[src/rtl/sqrt_arbiter.sv]
// Round-robin arbiter sharing one sqrt_fixed core between NUM_REQ requesters.
// Define SQRT_ARB_TIMEOUT_EN to add a WAIT-state watchdog and the timeout_err output.
module sqrt_arbiter #(
    parameter int NUM_REQ   = 4,
    parameter int IN_WIDTH  = 32,
    parameter int OUT_WIDTH = 16,
    parameter int IDX_WIDTH = 2,
    parameter int TIMEOUT   = 255
) (
    input  logic                         clk,
    input  logic                         reset,
    input  logic [NUM_REQ-1:0]           req,
    input  logic [NUM_REQ*IN_WIDTH-1:0]  req_data,
    output logic [NUM_REQ-1:0]           gnt,
    output logic [NUM_REQ-1:0]           done,
    output logic [OUT_WIDTH-1:0]         result,
    output logic                         busy,
    output logic                         sqrt_input_ready,
    output logic [IN_WIDTH-1:0]          sqrt_in,
    input  logic                         sqrt_flag_new_input,
    input  logic                         sqrt_output_ready,
    input  logic                         sqrt_in_use,
    input  logic [OUT_WIDTH-1:0]         sqrt_out
`ifdef SQRT_ARB_TIMEOUT_EN
    ,
    output logic                         timeout_err
`endif
);

    typedef enum logic [1:0] {IDLE, ISSUE, WAIT, DELIVER} state_t;

    if (NUM_REQ < 2 || NUM_REQ > 8 || (1 << IDX_WIDTH) < NUM_REQ ||
        TIMEOUT < 1 || TIMEOUT > 255) begin : gBadParams
        $error("sqrt_arbiter: illegal parameter combination");
    end

    state_t                 state_q;
    logic [NUM_REQ-1:0]     gnt_q;
    logic [NUM_REQ-1:0]     done_q;
    logic [OUT_WIDTH-1:0]   result_q;
    logic                   busy_q;
    logic                   inReady_q;
    logic [IN_WIDTH-1:0]    sqrtIn_q;
    logic [IDX_WIDTH-1:0]   rrPtr_q;
    logic [IDX_WIDTH-1:0]   owner_q;

    logic                   grantValid_d;
    logic [IDX_WIDTH-1:0]   grantIdx_d;

    logic [IN_WIDTH-1:0]    reqOperand [NUM_REQ];

`ifdef SQRT_ARB_TIMEOUT_EN
    localparam logic [7:0] WdLimit = 8'(TIMEOUT);
    logic [7:0]             wdCnt_q;
    logic                   timeoutErr_q;
    assign timeout_err = timeoutErr_q;
`endif

    for (genvar g = 0; g < NUM_REQ; g++) begin : gUnpack
        assign reqOperand[g] = req_data[g*IN_WIDTH +: IN_WIDTH];
    end

    // Scan downward so the candidate closest to the pointer is the last one written and wins.
    always_comb begin : pickBlk
        int c;
        logic [IDX_WIDTH-1:0] cIdx;
        grantValid_d = 1'b0;
        grantIdx_d   = '0;
        c            = 0;
        cIdx         = '0;
        for (int i = NUM_REQ - 1; i >= 0; i--) begin
            c = int'(rrPtr_q) + i;
            if (c >= NUM_REQ) begin
                c = c - NUM_REQ;
            end
            cIdx = IDX_WIDTH'(c);
            if (req[cIdx]) begin
                grantValid_d = 1'b1;
                grantIdx_d   = cIdx;
            end
        end
    end

    always_ff @(posedge clk) begin
        if (reset) begin
            state_q   <= IDLE;
            gnt_q     <= '0;
            done_q    <= '0;
            result_q  <= '0;
            busy_q    <= 1'b0;
            inReady_q <= 1'b0;
            sqrtIn_q  <= '0;
            rrPtr_q   <= '0;
            owner_q   <= '0;
`ifdef SQRT_ARB_TIMEOUT_EN
            wdCnt_q      <= '0;
            timeoutErr_q <= 1'b0;
`endif
        end else begin
            gnt_q  <= '0;
            done_q <= '0;
`ifdef SQRT_ARB_TIMEOUT_EN
            timeoutErr_q <= 1'b0;
`endif
            case (state_q)
                IDLE: begin
                    if (grantValid_d && !sqrt_in_use) begin
                        sqrtIn_q  <= reqOperand[grantIdx_d];
                        owner_q   <= grantIdx_d;
                        gnt_q     <= NUM_REQ'(1) << grantIdx_d;
                        inReady_q <= 1'b1;
                        state_q   <= ISSUE;
                    end
                end
                // A refused handshake drops input_ready and retries once the core frees up.
                ISSUE: begin
                    if (inReady_q) begin
                        inReady_q <= 1'b0;
                        if (sqrt_flag_new_input) begin
                            busy_q  <= 1'b1;
                            state_q <= WAIT;
`ifdef SQRT_ARB_TIMEOUT_EN
                            wdCnt_q <= '0;
`endif
                        end
                    end else if (!sqrt_in_use) begin
                        inReady_q <= 1'b1;
                    end
                end
                WAIT: begin
                    if (sqrt_output_ready) begin
                        result_q <= sqrt_out;
                        done_q   <= NUM_REQ'(1) << owner_q;
                        busy_q   <= 1'b0;
                        state_q  <= DELIVER;
                    end
`ifdef SQRT_ARB_TIMEOUT_EN
                    else if (wdCnt_q == WdLimit) begin
                        result_q     <= '1;
                        done_q       <= NUM_REQ'(1) << owner_q;
                        busy_q       <= 1'b0;
                        timeoutErr_q <= 1'b1;
                        state_q      <= DELIVER;
                    end else begin
                        wdCnt_q <= wdCnt_q + 8'd1;
                    end
`endif
                end
                DELIVER: begin
                    rrPtr_q <= (owner_q == IDX_WIDTH'(NUM_REQ - 1)) ? '0 : owner_q + 1'b1;
                    state_q <= IDLE;
                end
                default: state_q <= IDLE;
            endcase
        end
    end

    assign gnt              = gnt_q;
    assign done             = done_q;
    assign result           = result_q;
    assign busy             = busy_q;
    assign sqrt_input_ready = inReady_q;
    assign sqrt_in          = sqrtIn_q;

endmodule

[config.mk]
export PLATFORM = ihp-sg13g2
export DESIGN_NAME = sqrt_arbiter
export DESIGN_NICKNAME = d
export VERILOG_FILES = /design/src/rtl/sqrt_arbiter.sv
export SDC_FILE = /design/constraint.sdc
export NUM_CORES = 1
export LEC_CHECK = 0
export BUFFER_PORTS_ARGS = -buffer_cell sg13g2_buf_2
export CORE_AREA = 18 18 146 162
export CTS_CLUSTER_SIZE = 5
export DETAILED_ROUTE_END_ITERATION = 6
export DIE_AREA = 0 0 164 180
export PLACE_DENSITY = 0.79
export SYNTH_ARGS = -nofsm -noshare
export SYNTH_HDL_FRONTEND = slang
export SYNTH_SLANG_ARGS = --single-unit
[constraint.sdc]
create_clock -name clk -period 1.4 [get_ports clk]
set_input_delay 0.07 -clock clk [delete_from_list [all_inputs] [get_ports clk]]
set_output_delay 0.07 -clock clk [all_outputs]
set_load 0.05 [all_outputs]
# == After elaboration in Yosys (flattened, before gate mapping) ==
# Index checks and enable logic that the tools add are counted.
# word_totals
register_bits,64
inputBits,153
elab_cells,90
# op_classes
addsub,8
n_lt_le_gt_ge,9
eq_ne,8
shifts,2
n_mux,37
bitwise_logic,5
n_reduce_logical,12
# ops
operator,n
32-bit binary-select mux with 2-bit select,1
32-bit two-way mux,2
2-bit two-way mux,13
1-bit two-way mux,14
3-bit >= comparator (second input constant),4
2-bit by 3-bit less-than comparator with 1-bit output (second input constant),4
1-bit binary-select mux with 2-bit select,4
2-bit != test (second input constant),4
2-bit case mux with 4 select lines,1
4-bit AND reduction,2
1-bit by 2-bit << shifter with 4-bit output (first input constant),2
2-bit by 1-bit subtractor with 2-bit output (second input constant),4
2-bit by 2-bit adder with 3-bit output (second input constant),2
2-bit == test (second input constant),3
2-bit AND reduction,3
3-bit OR reduction,2
1-bit NOT,4
1-bit case mux with 2 select lines,2
2-bit nonzero test,2
2-bit by 1-bit adder with 3-bit output (second input constant),1
2-bit by 3-bit >= comparator with 1-bit output (second input constant),1
2-bit NOT with 3-bit output,1
2-bit by 1-bit adder with 2-bit output (second input constant),1
2-bit by 1-bit == test with 1-bit output (second input constant),1
3 further kinds,3

# == Depth between registers and ports, before layout ==
# Gate-level depths: netlist of the first run.
# logic_depth
word_depth,13
depth_mapped,9
ltp_nobuf,5

# == Least setup slack after synthesis of the first run ==
# OpenSTA, ideal clock, no wires.
# synth_path
kind,register to register
from,register state_q[0]
to,register sqrtIn_q[10] (netlist: sqrt_in[10])
arrival_time_ns,1.050
required_ns,1.284
setup_slack_ns,0.234
path_stages_with_launch,9
n_path_buf,3
synth_period_minus_slack_ns,1.166
path_cell_list,dfrbpq_1 > or2_1 > or4_1 > buf_8 > or4_1 > buf_8 > buf_16 > a21oi_2 > or3_1
# synth_between
elab_chain_len,2
# synth_rtl
element,line_no,source
start: declaration,37,state_t state_q;
start signal: assignment,86,state_q <= IDLE;
start signal: assignment,112,state_q <= ISSUE;
start signal: assignment,121,state_q <= WAIT;
2-bit logical NOT,105,case (state_q)
2-bit AND reduction (no line),--,
end signal: assignment,108,sqrtIn_q <= reqOperand[grantIdx_d];
end: declaration,43,logic [IN_WIDTH-1:0] sqrtIn_q;
# Every way passes these cells.
# A chain may end at the register's enable or synchronous reset.

# == Worst setup path in the final report of the first run ==
# layout_path
from,register rrPtr_q[0]
to,register sqrtIn_q[27] (netlist: sqrt_in[27])
# layout_between
elab_chain_len,13
elab_cells_between_ends,37
# layout_rtl
element,line_no,source
start: declaration,44,logic [IDX_WIDTH-1:0] rrPtr_q;
start signal: assignment,150,rrPtr_q <= (owner_q == IDX_WIDTH'(NUM_REQ - 1)) ? '0 : owner_q + 1'b1;
2-bit by 2-bit adder with 3-bit output,72,c = int'(rrPtr_q) + i;
3-bit >= comparator or 2-bit by 1-bit subtractor with 2-bit output (tied branches),"73, 74",
2-bit two-way mux,73,if (c >= NUM_REQ) begin
1-bit binary-select mux with 2-bit select,77,if (req[cIdx]) begin
1-bit two-way mux (not written as such),77,
2-bit two-way mux (4 in series),77,
2-bit NOT with 3-bit output (not written as such),108,
32-bit binary-select mux with 2-bit select,108,
32-bit two-way mux (not written as such) (2 in series),108,
# Several ways; a longest one is shown, not always the timed one. The select of a mux whose other input is x is not followed.

==> run_results.csv, run 1 <==
group,metric,value,unit
yosys,most_common_cell_in_the_synthesized_netlist,"o21ai_1",
floorplan,placement_rows,37,
setup_path,cp_data_arrival_time,1.51,ns
yosys,yosys_top_cell_area_share,0.396,
yosys,netlist-cell-type-count,31,
sta,min_period,1.33,ns
placed_design,finalWeightedCongestion,0.623,
pwr,power-per-cell-area,513,nW/um^2
global_routing,overflow,0,
final_layout,design.final.nets,993,
global_routing,grt.metal4_usage,0.00194,
worst_hold_path,hold-path-cell-count,3,
setup_path,worstRegToRegCells,7,
yosys,ys_warns,1,
global_routing,largest_net_degree_at_the_start_of_global_routing,17,
yosys,post_synthesis_sequential_element_count,64,
setup_path,cp_max_fo,8,
setup_path,r2r_slack,0.07,ns
clock_network,cts_tree,"done",
sta,unrepaired_setup_endpoints_after_global_routing,"yes",
setup_path,timing.critical_path.cells,"nand2b_1 > a21o_1 > buf_2 > buf_1 > nand3b_1 > a221oi_1 > or3_1",
setup_path,worst_r2r_startpoint,"rrPtr_q[0]$_SDFFE_PP0P_",
status,status,"finished with violations",
setup_path,cp_slowest_cell,"dfrbpq_2",
clock_network,clock-sinks,64,
yosys,synth.cell_area,7930,um^2
routing,route.vias.total,4792,
yosys,dominantRegCellSynth,"dfrbpq_1",
global_routing,track_usage,0.100,
global_routing,number_of_global_route_vias_before_repair,4915,
routing,drt-pass1-iter-count,5,
pwr,vdd_drop_max,8.89,mV
sta,max_clock_freq,751,MHz
routing,detail_route.wirelength.metal2,11.4,mm
worst_hold_path,origin_of_the_worst_min_delay_path,"sqrt_flag_new_input",
yosys,synth-seq-area-share,0.396,
yosys,yosys-top-cells-area,"dfrbpq_1 40%, nand3b_1 10%, o21ai_1 7.7%, a221oi_1 6.2%, a21oi_2 5.5%",
worst_hold_path,whs_endpoint,"state_q[0]$_SDFFE_PP0P_",
global_routing,grt_most_used_layer,"Metal2",
sta,timing.hold.ws,0.0237,ns
final_layout,area.growth.synth_to_final,43.4,%
clock_network,clk_root_buffer_cell,"buf_8",
setup_path,critPathKind,"register to register",
routing,post_drt_wl_per_cell,26.4,um
sta,slew_violations,0,
sta,fanout_violations,1,
routing,detailed_routed_wire_length_on_metal4,789,um
placed_design,dp_hpwl,18.3,mm
floorplan,initial_core_utilization,0.444,
final_layout,post_route_cells_drive_above_1_share,0.359,
floorplan,die_wd,164,um
floorplan,fp.coreArea,17900,um^2
global_routing,gr-usage-metal2,0.249,
sta,worstMarginPinSlew,0.218,ns
clock_network,clk_pin_slew,0.03,ns
sta,fin_crit_sh,0.951,
floorplan,io-pin-count,211,
worst_hold_path,min_path_type,"input pin to register",
global_routing,grt_first_pass_wirelength,33.7,mm
final_layout,insertedDiodeCount,0,
yosys,synth_area_leader_cell,"dfrbpq_1",
sta,worst_slew_margin_rel,0.913,
setup_path,worst_path_largest_cell_delay,0.21,ns
routing,drtIter0Drc,342,
global_routing,initial_antenna_violation_count,0,
pwr,totalPowerFinal,5.84,mW
setup_path,setup.worst_path.start_class,"register",
yosys,synth_cells,494,
sta,finalClockSkew,0.00327,ns
flow_run,drv_cap,0,
sta,setup_violations,0,
clock_network,ctsLongestPathBuffers,2,
pwr,power.leakage,492,nW
setup_path,worst_setup_path_end_kind,"register",
placed_design,port_buffers,210,
global_routing,groute.layer.metal3.usage,0.158,
floorplan,dieArea,29500,um^2
floorplan,well_tap_count,0,
status,violated_checks,"max-fanout violations",
clock_network,cts_inserted_buffers,17,
clock_network,ctsHtreeMaxLevel,4,
routing,dr_wl_metal3,9.90,mm
clock_network,clock_latency,0.29,ns
routing,detail_route.vias_per_cell,5.72,
setup_path,cp.required,1.57,ns
routing,ant_nets,0,
routing,postRouteWirelength,22.1,mm
yosys,netlist_top_cells_count,"67 x o21ai_1, 64 x dfrbpq_1, 64 x nand3b_1",
setup_path,critical_r2r_capture,"sqrt_in[27]$_SDFFE_PP0P_",
routing,route.detailed.drc,0,
sta,report.final.hold_viol_count,0,
floorplan,die_h,180,um
yosys,syn_avg_cell_area,16.0,um^2
-- final cells by class --
cell class,count,area [um^2]
fillers,912,6490
multi-input cells,365,3970
flip-flops and latches,64,3140
repair buffers,322,3010
clock buffers,17,749
tie cells,64,464
inverters,6,32.7
-- logic make-up after synthesis --
group	Yosys count	synth area share
buffers and inverters	64	0.102
other	1	0.000916
AO/OA/AOI/OAI	161	0.229
AND/OR/NAND/NOR	203	0.270
flip-flops	64	0.396
XOR/XNOR	1	0.00183
-- flip-flops by register name, summed over array words and instances, names as in the netlist --
register,cells
sqrt_in,32
result,16
done,4
gnt,4
owner_q,2
rrPtr_q,2
state_q,2
busy,1
sqrt_input_ready,1
-- how the worst max path moves through the flow --
stage	from	slack [ns]	cells past startpoint	end
global route	rrPtr_q[0]$_SDFFE_PP0P_	-0.009	7	sqrt_in[27]$_SDFFE_PP0P_
global placement	rrPtr_q[0]$_SDFFE_PP0P_	0.06	8	sqrt_in[29]$_SDFFE_PP0P_
floorplan	state_q[0]$_SDFFE_PP0P_	0.23	8	sqrt_in[10]$_SDFFE_PP0P_
CTS	rrPtr_q[0]$_SDFFE_PP0P_	0.03	9	sqrt_in[1]$_SDFFE_PP0P_
finish	rrPtr_q[0]$_SDFFE_PP0P_	0.07	7	sqrt_in[27]$_SDFFE_PP0P_
detailed placement	rrPtr_q[0]$_SDFFE_PP0P_	-0.04	8	sqrt_in[26]$_SDFFE_PP0P_
-- cells in the final DEF, fill, tap and decap left out, drive strengths merged, types with 6 or more instances in the layout --
| master | instances |
|---|---|
| buf | 323 |
| nor2 | 13 |
| o21ai | 67 |
| nand3b | 64 |
| a221oi | 34 |
| dlygate4sd3 | 16 |
| or3 | 32 |
| tiehi | 64 |
| and2 | 36 |
| inv | 6 |
| nand2 | 39 |
| a21oi | 58 |
| dfrbpq | 64 |
-- metrics by stage --
step / TNS, ns / std cells / util / setup WS (ns) / instance area [um^2]
2_1_floorplan: 0 / 557 / - / 0.234 / 8380
6_report: 0 / 838 / 0.636 / 0.0683 / 11400
3_5_place_dp: -0.162 / 804 / 0.577 / -0.0409 / 10300
3_3_place_gp: 0 / 803 / 0.576 / 0.0611 / 10300
4_1_cts: 0 / 838 / 0.634 / 0.0298 / 11300
5_1_grt: -0.0129 / 838 / 0.636 / -0.00933 / 11400
-- report_power, final --
group	switching, mW	total [mW]	internal (mW)
logic	0.479	0.850	0.371
registers	0.0381	2.64	2.61
clock network	0.637	2.34	1.70
total	1.15	5.84	4.68
-- timing repair --
| item | 4_1_cts | 5_1_grt |
|---|---|---|
| setup endpoints to repair | 11 | 32 |
| setup buffers | 1 | 0 |
| hold buffers | 16 | 0 |
| hold endpoints to repair | 16 | 0 |
| pin swaps | 1 | 4 |
| resized for setup | 0 | 19 |
-- critical path: cells and delay by family, from the launching register on --
kind	cells	cell delay, ns
buf+inv	2	0.30
flops	1	0.21
compound gates	2	0.35
simple gates	3	0.36
-- metal layers --
| metal | share of wire | vias to the layer above |
|---|---|---|
| Metal5 | 0 | - |
| Metal2 | 0.52 | 2170 |
| Metal1 | - | 2462 |
| Metal4 | 0.036 | 0 |
| Metal3 | 0.45 | 160 |
(Power assumes the default switching activity.)
==> inputs of run 2 (changes only) <==
CORE_AREA = 18 18 140 155   (was 18 18 146 162)
DIE_AREA = 0 0 158 173   (was 0 0 164 180)
==> run_results.csv, run 2 (synthesis gave the netlist of run 1 again) <==
group,metric,value,unit
final_layout,mostFrequentLayoutCell,"buf_2",
routing,detail_route.vias_per_cell,5.63,
status,violated_checks,"max-fanout violations",
final_layout,insertedDiodeCount,0,
setup_path,cp_slowest_cell,"dfrbpq_1",
global_routing,initial_antenna_violation_count,0,
status,status,"finished with violations",
sta,worstMarginPinSlew,0.203,ns
sta,setup_slack_after_layout,0.0410,ns
global_routing,grt_first_pass_wirelength,33.5,mm
clock_network,clock_latency,0.33,ns
clock_network,cts_tree,"done",
setup_path,critical_r2r_capture,"sqrt_in[4]$_SDFFE_PP0P_",
floorplan,io-pin-count,211,
sta,fanout_violations,1,
sta,setup_violations,0,
worst_hold_path,min_path_type,"input pin to register",
final_layout,post-route-util,0.678,
final_layout,post_route_cells_drive_above_1_share,0.350,
setup_path,worst_r2r_startpoint,"rrPtr_q[0]$_SDFFE_PP0P_",
clock_network,clk_pin_slew,0.03,ns
routing,route.detailed.drc,0,
placed_design,dp_hpwl,18.1,mm
clock_network,ctsLongestPathBuffers,2,
global_routing,largest_net_degree_at_the_start_of_global_routing,17,
routing,drt-pass1-iter-count,4,
sta,fin_crit_sh,0.971,
routing,postRouteWirelength,22.2,mm
final_layout,final_cell_mix,"234 x buf_2, 69 x buf_1, 67 x o21ai_1",
sta,worst_slew_margin_rel,0.919,
worst_hold_path,whs_endpoint,"sqrt_in[22]$_SDFFE_PP0P_",
sta,min_period,1.36,ns
setup_path,cp_max_fo,8,
final_layout,area.growth.synth_to_final,41.4,%
global_routing,overflow,0,
floorplan,placement_rows,36,
routing,post_drt_wl_per_cell,26.1,um
pwr,power.leakage,410,nW
setup_path,critPathKind,"register to register",
setup_path,r2r_slack,0.04,ns
setup_path,worstRegToRegCells,9,
routing,route.vias.total,4798,
flow_run,drv_cap,0,
worst_hold_path,origin_of_the_worst_min_delay_path,"req_data[54]",
routing,drtIter0Drc,273,
setup_path,cp.required,1.62,ns
floorplan,die_wd,158,um
clock_network,clk_root_buffer_cell,"buf_4",
pwr,totalPowerFinal,4.87,mW
global_routing,number_of_global_route_vias_before_repair,4999,
global_routing,track_usage,0.108,
placed_design,port_buffers,210,
setup_path,timing.critical_path.cells,"inv_1 > a221oi_1 > buf_2 > buf_8 > buf_2 > buf_1 > nand3b_1 > a21oi_2 > or3_1",
worst_hold_path,hold-path-cell-count,4,
sta,max_clock_freq,736,MHz
final_layout,design.final.nets,1007,
sta,finalClockSkew,0.00440,ns
floorplan,die_h,173,um
floorplan,well_tap_count,0,
sta,slew_violations,0,
clock_network,clock-sinks,64,
setup_path,worst_path_most_repeated_cell,"buf_2",
pwr,power-per-cell-area,435,nW/um^2
placed_design,dp_slack,0.0410,ns
clock_network,cts_inserted_buffers,17,
placed_design,finalWeightedCongestion,0.607,
final_layout,largest_register_ffs,32,
pwr,vdd_drop_max,11.2,mV
floorplan,dieArea,27300,um^2
clock_network,ctsHtreeMaxLevel,4,
sta,report.final.hold_viol_count,0,
setup_path,worst_path_largest_cell_delay,0.21,ns
floorplan,initial_core_utilization,0.480,
setup_path,setup.worst_path.start_class,"register",
setup_path,worst_setup_path_end_kind,"register",
setup_path,cp_data_arrival_time,1.58,ns
routing,ant_nets,0,
floorplan,fp.coreArea,16500,um^2
run 2: cell count changes in the layout (fill, tap and decap cells not counted), sizes merged:
cell         delta
dlygate4sd3     +6
buf             +8
run 2: worst max-delay path by stage:
stage                       startpoint                  endpoint  slack (ns)  cells past startpoint
2_1_floorplan  state_q[0]$_SDFFE_PP0P_  sqrt_in[10]$_SDFFE_PP0P_        0.23                      8
3_3_place_gp   rrPtr_q[0]$_SDFFE_PP0P_   sqrt_in[3]$_SDFFE_PP0P_        0.09                      8
3_5_place_dp   rrPtr_q[0]$_SDFFE_PP0P_  sqrt_in[22]$_SDFFE_PP0P_        0.04                      7
4_1_cts        rrPtr_q[1]$_SDFFE_PP0P_  sqrt_in[22]$_SDFFE_PP0P_        0.02                      7
5_1_grt        rrPtr_q[0]$_SDFFE_PP0P_  sqrt_in[22]$_SDFFE_PP0P_       -0.04                      8
6_report       rrPtr_q[0]$_SDFFE_PP0P_   sqrt_in[4]$_SDFFE_PP0P_        0.04                      9
run 2: cell type report:
cell class | instances | area, um^2
repair buffers | 336 | 3210
clock buffers | 17 | 392
fillers | 834 | 5320
flip-flops and latches | 64 | 3140
tie cells | 64 | 464
inverters | 6 | 32.7
multi-input cells | 365 | 3980
run 2: metal layers:
layer / vias to the layer above / wire [um] / part of all wire / GRT usage
Metal3: 145 / 9770 / 0.44 / 0.167
Metal2: 2156 / 11700 / 0.53 / 0.272
Metal5: - / 0 / 0 / 0
Metal4: 0 / 771 / 0.035 / 0.000640
Metal1: 2497 / - / - / -
run 2: report_power, final:
group / internal (mW) / switching (mW)
registers: 2.60 / 0.0377
clock network: 0.860 / 0.503
logic: 0.384 / 0.486
total: 3.85 / 1.03
run 2: repair_timing:
item                       4_1_cts  5_1_grt
setup endpoints to repair        0       28
resized for setup                0        9
hold endpoints to repair        22        0
setup buffers                    0        3
hold buffers                    22        0
run 2: per-stage QoR:
| step | setup TNS (ns) | cell area [um^2] | hold WS [ns] | cells |
|---|---|---|---|---|
| 2_1_floorplan | 0 | 8380 | 0.176 | 557 |
| 3_3_place_gp | 0 | 10400 | 0.242 | 810 |
| 3_5_place_dp | 0 | 10400 | 0.250 | 810 |
| 4_1_cts | 0 | 11200 | 0.0232 | 849 |
| 5_1_grt | -0.460 | 11200 | 0.0185 | 852 |
| 6_report | 0 | 11200 | 0.0407 | 852 |
run 2: worst max-delay path: cells and delay by family, from the launching register on:
family | cells | cell delay (ns)
buffers and inverters | 5 | 0.55
AND/OR/NAND/NOR | 2 | 0.26
AO/OA/AOI/OAI | 2 | 0.22
flip-flops | 1 | 0.21
==> inputs of run 3 (changes only) <==
BUFFER_PORTS_ARGS = -buffer_cell sg13g2_buf_4   (was -buffer_cell sg13g2_buf_2)
CORE_AREA = 18 18 174 193   (was 18 18 140 155)
DIE_AREA = 0 0 192 211   (was 0 0 158 173)
PLACE_DENSITY = 0.51   (was 0.79)
TNS_END_PERCENT = 100   (was unset)
==> run_results.csv, run 3 (synthesis gave the netlist of run 1 again) <==
group,metric,value,unit
final_layout,design.final.nets,1007,
sta,max_clock_freq,755,MHz
pwr,power-per-cell-area,471,nW/um^2
clock_network,ctsHtreeMaxLevel,4,
sta,slew_violations,0,
routing,route.detailed.drc,0,
floorplan,fp.coreArea,27000,um^2
global_routing,track_usage,0.0798,
floorplan,placement_rows,46,
floorplan,die_h,211,um
worst_hold_path,hold-path-cell-count,3,
setup_path,worst_setup_path_end_kind,"register",
sta,finalClockSkew,0.00235,ns
final_layout,final_cell_mix,"212 x buf_4, 67 x o21ai_1, 65 x buf_1",
setup_path,setup.worst_path.start_class,"register",
clock_network,cts_inserted_buffers,17,
placed_design,port_buffers,210,
placed_design,dp_hpwl,20.4,mm
setup_path,critical_r2r_capture,"sqrt_in[23]$_SDFFE_PP0P_",
setup_path,critPathKind,"register to register",
routing,detail_route.vias_per_cell,5.42,
routing,post_drt_wl_per_cell,28.2,um
placed_design,placed_cells,810,
final_layout,insertedDiodeCount,0,
worst_hold_path,whs_endpoint,"state_q[0]$_SDFFE_PP0P_",
setup_path,cp_data_arrival_time,1.50,ns
final_layout,largest_register_ffs,32,
placed_design,dp_slack,0.0536,ns
status,violated_checks,"max-fanout violations",
sta,setup_violations,0,
sta,unrepaired_setup_endpoints_after_global_routing,"yes",
clock_network,clk_pin_slew,0.03,ns
global_routing,grt_first_pass_wirelength,36.2,mm
setup_path,worstRegToRegCells,7,
global_routing,largest_net_degree_at_the_start_of_global_routing,17,
routing,ant_nets,0,
clock_network,ctsLongestPathBuffers,2,
sta,worstMarginPinSlew,0.203,ns
routing,route.vias.total,4614,
sta,fin_crit_sh,0.946,
clock_network,clock-sinks,64,
placed_design,finalWeightedCongestion,0.597,
setup_path,cp.required,1.57,ns
pwr,vdd_drop_max,7.74,mV
sta,report.final.hold_viol_count,0,
floorplan,io-pin-count,211,
final_layout,mostFrequentLayoutCell,"buf_4",
status,status,"finished with violations",
final_layout,final_cell_count_no_fill,852,
routing,drtIter0Drc,195,
global_routing,overflow,0,
floorplan,dieArea,40500,um^2
clock_network,clk_root_buffer_cell,"buf_8",
sta,min_period,1.32,ns
global_routing,number_of_global_route_vias_before_repair,5059,
routing,postRouteWirelength,24.0,mm
sta,setup_slack_after_layout,0.0759,ns
setup_path,worst_r2r_startpoint,"state_q[0]$_SDFFE_PP0P_",
pwr,power.leakage,1000,nW
setup_path,cp_max_fo,8,
clock_network,cts_tree,"done",
global_routing,initial_antenna_violation_count,0,
flow_run,drv_cap,0,
final_layout,post_route_cells_drive_above_1_share,0.364,
routing,drt-pass1-iter-count,4,
sta,fanout_violations,1,
final_layout,num-fill-cells,1604,
floorplan,initial_core_utilization,0.293,
worst_hold_path,min_path_type,"input pin to register",
setup_path,r2r_slack,0.08,ns
final_layout,area.growth.synth_to_final,61.7,%
floorplan,well_tap_count,0,
clock_network,clock_latency,0.29,ns
floorplan,die_wd,192,um
worst_hold_path,origin_of_the_worst_min_delay_path,"sqrt_flag_new_input",
sta,worst_slew_margin_rel,0.919,
==> run 3: changes by cell type in the layout (fill, tap and decap cells not counted), sizes merged <==
cell	previous run	this run
buf	331	337
dlygate4sd3	22	16
==> run 3: through the flow <==
stage	area, um^2	setup TNS [ns]	total power, mW	util	hold slack [ns]
after floorplan	8380	0	3.16	-	0.176
after global placement	11600	0	3.64	0.431	0.244
after detailed placement	11600	0	3.65	0.431	0.248
after CTS	12700	0	6.08	0.468	0.0238
after global routing	12800	-0.0231	6.25	0.474	0.0286
final	12800	0	6.03	0.474	0.0423
==> run 3: report_power, final <==
part	internal, mW	total, mW	switching (mW)
sequential	2.61	2.65	0.0416
combinational	0.530	1.02	0.491
clock	1.71	2.36	0.655
==> run 3: cell type report <==
type,instances,area [um^2],share of cell area
repair buffers,336,4450,0.348
flip-flops and latches,64,3140,0.245
multi-input cells,365,3970,0.310
clock buffers,17,749,0.0585
inverters,6,32.7,0.00255
tie cells,64,464,0.0363
==> run 3: worst max path at each step <==
stage / startpoint / endpoint / cells past startpoint
floorplan: state_q[0]$_SDFFE_PP0P_ / sqrt_in[10]$_SDFFE_PP0P_ / 8
global placement: state_q[0]$_SDFFE_PP0P_ / sqrt_in[22]$_SDFFE_PP0P_ / 7
detailed placement: state_q[0]$_SDFFE_PP0P_ / sqrt_in[23]$_SDFFE_PP0P_ / 7
CTS: state_q[0]$_SDFFE_PP0P_ / sqrt_in[23]$_SDFFE_PP0P_ / 7
global route: state_q[0]$_SDFFE_PP0P_ / sqrt_in[23]$_SDFFE_PP0P_ / 7
finish: state_q[0]$_SDFFE_PP0P_ / sqrt_in[23]$_SDFFE_PP0P_ / 7
==> run 3: what timing repair did <==
action	4_1_cts	5_1_grt
endpoints found under the setup margin	0	12
gates resized for setup	0	16
setup buffers	0	9
endpoints found under the hold margin	16	0
hold buffers	16	0
==> run 3: critical path, cell delays in order, from the launching register on <==
cell and delay [ns]:
dfrbpq_2 0.20, or2_1 0.13, or4_1 0.24, or4_1 0.28, buf_8 0.12, buf_16 0.08, a21oi_2 0.07, or3_1 0.09
==> run 3: metal layers <==
metal | GRT usage | routed length, um | vias to the layer above
Metal4 | 0 | 355 | 0
Metal1 | - | - | 2493
Metal5 | 0 | 0 | -
Metal3 | 0.138 | 11600 | 56
Metal2 | 0.186 | 12000 | 2065
